==> src/rtl/accelbrot_scan_ctrl_if.sv <==
// Coordinate push handshake between the scan scheduler (master) and accelbrot_queue (slave).
interface accelbrot_scan_ctrl_if #(
    parameter int PWIDTH = 12
);
    logic [PWIDTH-1:0] push_x;
    logic [PWIDTH-1:0] push_y;
    logic              push_valid;
    logic              push_ready;

    modport master (output push_x, push_y, push_valid, input push_ready);
    modport slave  (input push_x, push_y, push_valid, output push_ready);
endinterface

==> src/rtl/accelbrot_scan_ctrl.sv <==
// Progressive-refinement frame scan: coarse stride-2^C grid first, then each finer pass
// pushes only the pixels the earlier passes skipped, one coordinate per cycle.
module accelbrot_scan_ctrl #(
    parameter int PWIDTH   = 12,
    parameter int MAX_LOG2 = 4,
    parameter int LWIDTH   = 3
) (
    input  logic                  clk,
    input  logic                  rstn,
    input  logic [PWIDTH-1:0]     ctl_width_m1,
    input  logic [PWIDTH-1:0]     ctl_height_m1,
    input  logic [LWIDTH-1:0]     ctl_coarse_log2,
    input  logic                  cmd_start,
    input  logic                  cmd_abort,
    output logic                  sts_busy,
    output logic                  sts_done,
    output logic [LWIDTH-1:0]     sts_pass,
    output logic [31:0]           sts_pushed,
    accelbrot_scan_ctrl_if.master push
);
    localparam int CW = PWIDTH + 1;

    typedef enum logic [1:0] {S_IDLE, S_RUN, S_DONE} state_t;

    state_t            state_q;
    logic [CW-1:0]     w_m1_q, h_m1_q, x_q, y_q;
    logic [LWIDTH-1:0] c_q, pass_q;
    logic              valid_q, busy_q, done_q;
    logic [31:0]       pushed_q;

    logic [CW-1:0]     s, s_half, x_step, x_adv, y_adv, x_row0;
    logic [LWIDTH-1:0] c_clamp;
    logic              even_row, fire, advance;

    always_comb begin
        c_clamp  = (ctl_coarse_log2 > LWIDTH'(MAX_LOG2)) ? LWIDTH'(MAX_LOG2) : ctl_coarse_log2;
        s        = CW'(1) << pass_q;
        s_half   = s >> 1;
        // Refinement rows that are multiples of 2s already hold the even columns.
        even_row = (pass_q != c_q) && !y_q[pass_q];
        x_step   = even_row ? (s << 1) : s;
        x_adv    = x_q + x_step;
        y_adv    = y_q + s;
        x_row0   = ((pass_q != c_q) && !y_adv[pass_q]) ? s : '0;
        fire     = valid_q && push.push_ready;
        // An empty row (valid_q=0) steps on unconditionally.
        advance  = fire || !valid_q;
    end

    always_ff @(posedge clk) begin
        if (!rstn) begin
            state_q  <= S_IDLE;
            w_m1_q   <= '0;
            h_m1_q   <= '0;
            x_q      <= '0;
            y_q      <= '0;
            c_q      <= '0;
            pass_q   <= '0;
            valid_q  <= 1'b0;
            busy_q   <= 1'b0;
            done_q   <= 1'b0;
            pushed_q <= '0;
        end else begin
            done_q <= 1'b0;
            case (state_q)
                S_IDLE: begin
                    if (cmd_start && !cmd_abort) begin
                        state_q  <= S_RUN;
                        w_m1_q   <= {1'b0, ctl_width_m1};
                        h_m1_q   <= {1'b0, ctl_height_m1};
                        c_q      <= c_clamp;
                        pass_q   <= c_clamp;
                        x_q      <= '0;
                        y_q      <= '0;
                        valid_q  <= 1'b1;
                        busy_q   <= 1'b1;
                        pushed_q <= '0;
                    end
                end
                S_RUN: begin
                    if (fire && pushed_q != '1)
                        pushed_q <= pushed_q + 32'd1;
                    if (cmd_abort) begin
                        state_q <= S_IDLE;
                        valid_q <= 1'b0;
                        busy_q  <= 1'b0;
                        pass_q  <= '0;
                    end else if (advance) begin
                        if (x_adv <= w_m1_q) begin
                            x_q     <= x_adv;
                            valid_q <= 1'b1;
                        end else if (y_adv <= h_m1_q) begin
                            y_q     <= y_adv;
                            x_q     <= x_row0;
                            valid_q <= (x_row0 <= w_m1_q);
                        end else if (pass_q != '0) begin
                            pass_q  <= pass_q - 1'b1;
                            y_q     <= '0;
                            x_q     <= s_half;
                            valid_q <= (s_half <= w_m1_q);
                        end else begin
                            state_q <= S_DONE;
                            valid_q <= 1'b0;
                            busy_q  <= 1'b0;
                            done_q  <= 1'b1;
                        end
                    end
                end
                default: state_q <= S_IDLE;
            endcase
        end
    end

    assign sts_busy        = busy_q;
    assign sts_done        = done_q;
    assign sts_pass        = pass_q;
    assign sts_pushed      = pushed_q;
    assign push.push_x     = x_q[PWIDTH-1:0];
    assign push.push_y     = y_q[PWIDTH-1:0];
    assign push.push_valid = valid_q;
endmodule

==> src/flat_wrapper.sv <==
// flat-port wrapper written by rule: the top's interface ports become plain ports
module accelbrot_scan_ctrl_flat 
#(
    parameter int PWIDTH   = 12,
    parameter int MAX_LOG2 = 4,
    parameter int LWIDTH   = 3
)
  (clk, rstn, ctl_width_m1, ctl_height_m1, ctl_coarse_log2, cmd_start, cmd_abort, sts_busy, sts_done, sts_pass, sts_pushed, push_push_x, push_push_y, push_push_valid, push_push_ready);
  accelbrot_scan_ctrl_if #(.PWIDTH(PWIDTH)) push_i ();
  input  logic clk;
  input  logic rstn;
  input  logic [PWIDTH-1:0] ctl_width_m1;
  input  logic [PWIDTH-1:0] ctl_height_m1;
  input  logic [LWIDTH-1:0] ctl_coarse_log2;
  input  logic cmd_start;
  input  logic cmd_abort;
  output logic sts_busy;
  output logic sts_done;
  output logic [LWIDTH-1:0] sts_pass;
  output logic [31:0] sts_pushed;
  output wire logic [$bits(push_i.push_x)-1:0] push_push_x;
  output wire logic [$bits(push_i.push_y)-1:0] push_push_y;
  output wire logic [$bits(push_i.push_valid)-1:0] push_push_valid;
  input wire logic [$bits(push_i.push_ready)-1:0] push_push_ready;
  assign push_push_x = push_i.push_x;
  assign push_push_y = push_i.push_y;
  assign push_push_valid = push_i.push_valid;
  assign push_i.push_ready = push_push_ready;
  accelbrot_scan_ctrl #(.PWIDTH(PWIDTH), .MAX_LOG2(MAX_LOG2), .LWIDTH(LWIDTH)) u_core (.clk(clk), .rstn(rstn), .ctl_width_m1(ctl_width_m1), .ctl_height_m1(ctl_height_m1), .ctl_coarse_log2(ctl_coarse_log2), .cmd_start(cmd_start), .cmd_abort(cmd_abort), .sts_busy(sts_busy), .sts_done(sts_done), .sts_pass(sts_pass), .sts_pushed(sts_pushed), .push(push_i));
endmodule
==> config.mk <==
export PLATFORM = ihp-sg13g2
export DESIGN_NAME = accelbrot_scan_ctrl_flat
export DESIGN_NICKNAME = d
export VERILOG_FILES = /design/src/rtl/accelbrot_scan_ctrl_if.sv /design/src/rtl/accelbrot_scan_ctrl.sv /design/src/flat_wrapper.sv
export SDC_FILE = /design/constraint.sdc
export NUM_CORES = 1
export LEC_CHECK = 0
export ABC_AREA = 1
export BUFFER_PORTS_ARGS = -buffer_cell sg13g2_buf_2
export CAP_MARGIN = 20
export CORE_MARGIN = 20
export CORE_UTILIZATION = 45
export DETAILED_ROUTE_END_ITERATION = 8
export GPL_TIMING_DRIVEN = 0
export PLACE_DENSITY = 0.66
export SLEW_MARGIN = 5
export SYNTH_ARGS = -nofsm -noshare
export SYNTH_HDL_FRONTEND = slang
export SYNTH_SLANG_ARGS = --single-unit
==> constraint.sdc <==
create_clock -name clk -period 3.3 [get_ports clk]
set_clock_uncertainty 0.1 [all_clocks]
set_input_delay 0.165 -clock clk [delete_from_list [all_inputs] [get_ports clk]]
set_output_delay 0.165 -clock clk [all_outputs]
set_load 0.03 [all_outputs]
==> flow_metrics.py, run 1 <==
metrics = {
    "outcome": {
        "violations": "fanout limit, setup timing",
        "outcome": "finished with violations",
    },
    "route": {
        "drc_errors": 0,
        "wl_metal3_um": 16100,
        "vias": 9435,
        "drt_iter0_drc": 1071,
        "first_pass_iters": 5,
        "ant_nets": 0,
        "viasPerCell": 6.11,
        "totalWireLength_um": 45000,
        "dr_wl_metal4_um": 8590,
        "routedWlPerCell_um": 29.1,
        "wl_metal2_um": 20000,
    },
    "logic_synthesis": {
        "syn_area_per_cell_um2": 12.8,
        "yosysTopAreaCell": "dfrbpq_1",
        "synth.area.top_cells": "dfrbpq_1 40%, nand2_1 11%, a21oi_1 8.3%",
        "synth-seq-cells": 91,
        "netlist_area_um2": 11100,
        "seq_area_frac_synth_pct": 40.2,
        "yosys_warnings": 1,
        "synth_top_area_share_pct": 40.2,
        "netlist_instances": 865,
        "yosys.cell_types.count": 28,
    },
    "critical_path": {
        "critPathArrivalTime_ps": 4100,
        "crit_path_end": "u_core.sts_pushed[4]",
        "worstPathRequired_ps": 3380,
        "cp.depth": 36,
        "critPathBufInv": 8,
        "slowest_delay_ps": 250,
        "reg2reg_depth": 36,
        "worstReg2RegStart": "u_core.sts_pushed[3]",
        "crit_slowest_cell": "dfrbpq_1",
        "crit_path_start_kind": "flop",
        "r2r_end": "u_core.sts_pushed[4]",
        "rrSetupSlack_ps": -730,
        "critical_path_class": "flop to flop",
        "crit_path_start": "u_core.sts_pushed[3]",
        "crit_fanout": 8,
        "critPathTopFamily": "simple AND/OR/NAND/NOR gates",
        "crit_top_cell": "nor2_2",
        "worstSetupEndpointType": "flop",
    },
    "die": {
        "tap_cells": 0,
        "rows": 40,
        "io_pins": 94,
        "die_y_um": 197,
        "die_x_um": 197,
        "start_util_pct": 46.9,
        "coreArea_um2": 23700,
        "die-area_um2": 38800,
    },
    "timing": {
        "worstMarginPinSlew_ps": 358,
        "drv_fanout": 1,
        "max_slew_margin_pct": 85.7,
        "fin_crit_sh_pct": 122,
        "clock.fmax_mhz": 248,
        "setup_slack_ps": -728,
        "maxSlewViolCount": 0,
        "period_needed_ps": 4030,
        "finalHoldViolCount": 0,
        "rsz0062_at_grt": "yes",
        "finalSetupViolCount": 64,
    },
    "place": {
        "hpwl_um": 20700,
        "place_ws_ps": -775,
        "place_area_um2": 12800,
        "io_buffers": 93,
        "place_congestion": 0.513,
        "place_inst": 1081,
    },
    "cts": {
        "numCtsBuffers": 17,
        "clkTransAtPathRegs_ps": 30,
        "cts_tree": "done",
        "cts_buffer_depth": 2,
        "clk_latency_ps": 300,
        "ctsRootBufferMaster": "buf_8",
        "htreeDepth": 4,
        "clock-sinks": 91,
    },
    "finish": {
        "drive_gt1_share_pct": 23.9,
        "layout_common_cells": "407 x buf_1, 124 x buf_2, 121 x nand2_1, 93 x inv_1, 91 x tiehi",
        "multi_input_area_um2": 6200,
        "seq_area_um2": 4470,
        "syn_to_final_growth_pct": 68.3,
        "fillCellCount": 918,
        "final_common_cell": "buf_1",
        "instances_no_fill": 1545,
        "num_antenna_cells": 0,
        "final_area_um2": 18700,
        "final_core_util_pct": 78.9,
        "nets": 1574,
    },
    "pwr": {
        "p_leak_uw": 0.488,
        "fin_total_pwr_uw": 3670,
        "pwr_density_cell_nw_per_um2": 197,
        "max-vdd-ir-drop_v": 0.0126,
    },
    "hold_path": {
        "hold_path_startpoint": "ctl_width_m1[3]",
        "hold_path_class": "primary input to flop",
    },
    "run": {
        "maxCapViolCount": 0,
    },
    "grt": {
        "grt_max_degree": 17,
        "grt_pass1_vias": 8269,
        "antenna_found_initial": 0,
        "grt_overflow_total": 0,
        "grt_first_pass_wirelength_um": 56600,
        "grt_usage_pct": 13.0,
    },
}
## flip-flops by register name, indices dropped and copies added, names as in the netlist
signal and cells:
u_core.x_q 12, u_core.sts_pass 3, u_core.w_m1_q 12, u_core.sts_done 1, u_core.sts_pushed 32, u_core.sts_busy 1
u_core.h_m1_q 12, u_core.c_q 3, u_core.y_q 12, u_core.state_q 2, u_core.push.push_valid 1
## final cells by class
class                      count  area share [%]
timing repair buffer         568            28.6
multi-input combinational    636            33.2
tie                           91            3.54
inverter                     103            3.32
clock inverter                 5           0.146
clock buffer                  17            4.01
sequential                    91            23.9
buffer                        34            3.28
## cell usage after synthesis
cell type      instances
nand4_1                4
nor3_1                17
a22oi_1               10
nor2_1                57
buf_4                  6
nand2b_2               1
dfrbpq_1              91
buf_8                  5
nor2_2                15
xor2_1                 3
a21oi_1              102
dlygate4sd2_1          2
nor3_2                 3
xnor2_1               23
nand3_1               67
nor4_1                 2
buf_2                  5
nor2b_1               16
nor2b_2                2
inv_1                 96
nand2b_1              29
o21ai_1               88
a21oi_2               11
tiehi                  1
nand2_2               11
nand2_1              175
buf_1                 16
inv_2                  7
## routing by layer
metal | vias up | share of wire (%) | global-route usage (%)
Metal1 | 4164 | - | -
Metal2 | 4212 | 44 | 31.8
Metal3 | 1003 | 36 | 17.6
Metal4 | 56 | 19 | 4.56
Metal5 | - | 0.59 | 0
## timing repair
item | CTS | global route
hold buffers | 23 | 0
endpoints found under the setup margin | 64 | 64
pin swaps | 41 | 95
gates resized for setup | 61 | 202
setup buffers | 447 | 160
hold endpoints to repair | 23 | 0
## report_power, final
part | internal, uW | total (uW) | switching, uW
Clock | 731 | 1110 | 382
Sequential | 1550 | 1580 | 28.9
Combinational | 422 | 973 | 550
Total | 2710 | 3670 | 961
## stage by stage
| step | hold slack, ps | setup TNS, ps |
|---|---|---|
| after detailed placement | 190 | -32090 |
| final | 25.9 | -22590 |
| after floorplan | 126 | 0 |
| after CTS | 21.8 | -961 |
| after global routing | 9.28 | -32090 |
| after global placement | 189 | -8410 |
## how the worst min path moves through the flow
stage	to	slack (ps)	cells past startpoint
2_1_floorplan	u_core.state_q[1]	130	1
3_3_place_gp	u_core.h_m1_q[0]	190	2
3_5_place_dp	u_core.h_m1_q[0]	190	2
4_1_cts	u_core.w_m1_q[2]	20	3
5_1_grt	u_core.w_m1_q[3]	9	3
6_report	u_core.w_m1_q[3]	30	3
## worst register-to-register path: cells and delay by family, from the launching register on
| family | cells | stage delay, ps |
|---|---|---|
| and+or+nand+nor | 25 | 2440 |
| AOI/OAI and AO/OA | 3 | 410 |
| buffers and inverters | 8 | 700 |
| DFF | 1 | 250 |
## kinds of logic after synthesis
kind of cell,Yosys count,synth area share (%)
AOI/OAI and AO/OA,211,18.0
buffers and inverters,137,8.73
DFF,91,40.2
xor gates and xnor gates,26,3.40
other,1,0.0654
and+or+nand+nor,399,29.7
Note: power is estimated with default switching activity, not from simulation.
==> run 2: changes to the inputs <==
- SKIP_CTS_REPAIR_TIMING: unset -> 1
==> run 2 against run 1 <==
  * The flow still finishes with violations (fanout limit, setup timing)
  * Power shrank 6.0%
  * Non-clock buffer count shrank 263
  * Utilization shrank 11 points
  * Design area shrank 14%
  * Highest routed layer unchanged
==> flow_metrics.py, run 2 (synthesis results as in run 1) <==
metrics = {
    "cts": {
        "clkTransAtPathRegs_ps": 30,
        "clock-sinks": 91,
        "cts_tree": "done",
        "cts_buffer_depth": 2,
        "htreeDepth": 4,
        "numCtsBuffers": 17,
        "ctsRootBufferMaster": "buf_8",
        "clk_latency_ps": 300,
    },
    "timing": {
        "rsz0062_at_grt": "yes",
        "period_needed_ps": 3770,
        "drv_fanout": 1,
        "finalHoldViolCount": 0,
        "finalSetupViolCount": 32,
        "setup_slack_ps": -473,
        "worstMarginPinSlew_ps": 400,
        "fin_setup_tns_ps": -13100,
        "maxSlewViolCount": 0,
        "max_slew_margin_pct": 84.0,
        "clock.fmax_mhz": 265,
        "fin_crit_sh_pct": 114,
    },
    "pwr": {
        "max-vdd-ir-drop_v": 0.0241,
        "p_leak_uw": 0.588,
        "pwr_density_cell_nw_per_um2": 214,
    },
    "die": {
        "io_pins": 94,
        "die-area_um2": 38800,
        "start_util_pct": 46.9,
        "die_y_um": 197,
        "coreArea_um2": 23700,
        "die_x_um": 197,
        "rows": 40,
        "tap_cells": 0,
    },
    "finish": {
        "largest_reg_flops": 32,
        "nets": 1311,
        "final_core_util_pct": 68.0,
        "drive_gt1_share_pct": 21.6,
        "layout_common_cells": "181 x buf_1, 140 x nand2_1, 102 x buf_2, 97 x inv_1, 91 x tiehi",
        "final_common_cell": "buf_1",
        "num_antenna_cells": 0,
        "syn_to_final_growth_pct": 45.1,
    },
    "place": {
        "io_buffers": 93,
        "place_congestion": 0.513,
        "hpwl_um": 20700,
    },
    "grt": {
        "use_metal3_pct": 14.8,
        "antenna_found_initial": 0,
        "grt-busiest-layer": "Metal2",
        "grt_usage_pct": 8.74,
        "grt_overflow_total": 0,
        "grt_max_degree": 17,
        "grt_pass1_vias": 6106,
        "grt_first_pass_wirelength_um": 38800,
        "grt_use_metal2_pct": 20.8,
        "use_metal4_pct": 0,
    },
    "critical_path": {
        "crit_path_start_kind": "flop",
        "critPathArrivalTime_ps": 3850,
        "slowest_delay_ps": 210,
        "worstPathRequired_ps": 3380,
        "worstSetupEndpointType": "flop",
        "crit_fanout": 8,
        "crit_slowest_cell": "dfrbpq_2",
        "critical_path_class": "flop to flop",
    },
    "route": {
        "viasPerCell": 5.42,
        "drt_iter0_drc": 444,
        "vias": 6946,
        "drc_errors": 0,
        "totalWireLength_um": 29400,
        "routedWlPerCell_um": 23.0,
        "ant_nets": 0,
        "first_pass_iters": 4,
    },
    "outcome": {
        "violations": "fanout limit, setup timing",
        "outcome": "finished with violations",
    },
    "hold_path": {
        "hold_path_class": "primary input to flop",
    },
    "run": {
        "maxCapViolCount": 0,
    },
}
==> run 2: cell count changes in the layout (fill, tap and decap cells not counted), moves of 3 or more <==
cell     delta
buf_16      -6
nor3_1      +3
inv_1       +4
buf_8       -8
a21oi_1    +22
nand2_1    +19
nor2_2      -7
buf_1     -226
a21oi_2    -22
buf_2      -22
nand2_2    -19
nor3_2      -3
nor2_1      +7
==> run 2: metrics by stage <==
stage / instance area, um2 / hold slack [ps] / std cells / worst slack [ps] / power, uW
2_1_floorplan: 11700 / 126 / 955 / 184 / 1970
3_3_place_gp: 12600 / 189 / 1048 / -290 / 2100
3_5_place_dp: 12800 / 190 / 1081 / -775 / 2130
4_1_cts: 13600 / -96.2 / 1103 / -816 / 3230
5_1_grt: 16100 / 22.4 / 1282 / -723 / 3580
6_report: 16100 / 16.5 / 1282 / -473 / 3450
==> run 2: routing by layer <==
layer / wire, um / up-vias / part of all wire [%]
Metal5: 23 / - / 0.078
Metal4: 1390 / 4 / 4.7
Metal3: 12600 / 211 / 43
Metal2: 15400 / 3099 / 52
Metal1: - / 3632 / -
==> run 2: cell type report <==
cell class              count  area, um2
multi-input cells         636       5960
clock inverters             5       27.2
fillers                  1194       7560
inverters                 103        606
plain buffers              32        544
repair buffers            307       3080
tie cells                  91        660
flip-flops and latches     91       4470
clock buffers              17        749
==> run 2: path summary, 6_finish.rpt <==
check	from	to	slack (ps)	cells after the start
max reg2reg	u_core.sts_pushed[0]	u_core.sts_pushed[13]	-470	36
min	ctl_coarse_log2[2]	u_core.c_q[2]	20	3
max	u_core.sts_pushed[0]	u_core.sts_pushed[13]	-470	36
min reg2reg	u_core.h_m1_q[4]	u_core.h_m1_q[4]	200	2
==> run 2: report_power, final <==
part           switching [uW]  internal (uW)
Sequential               23.4           1550
Combinational             422            359
Clock                     361            730
==> run 2: critical path, delay by kind of cell (launching register included) <==
kind	cells	cell delay (ps)
flops	1	210
simple gates	26	2680
compound gates	2	130
buf+inv	8	540
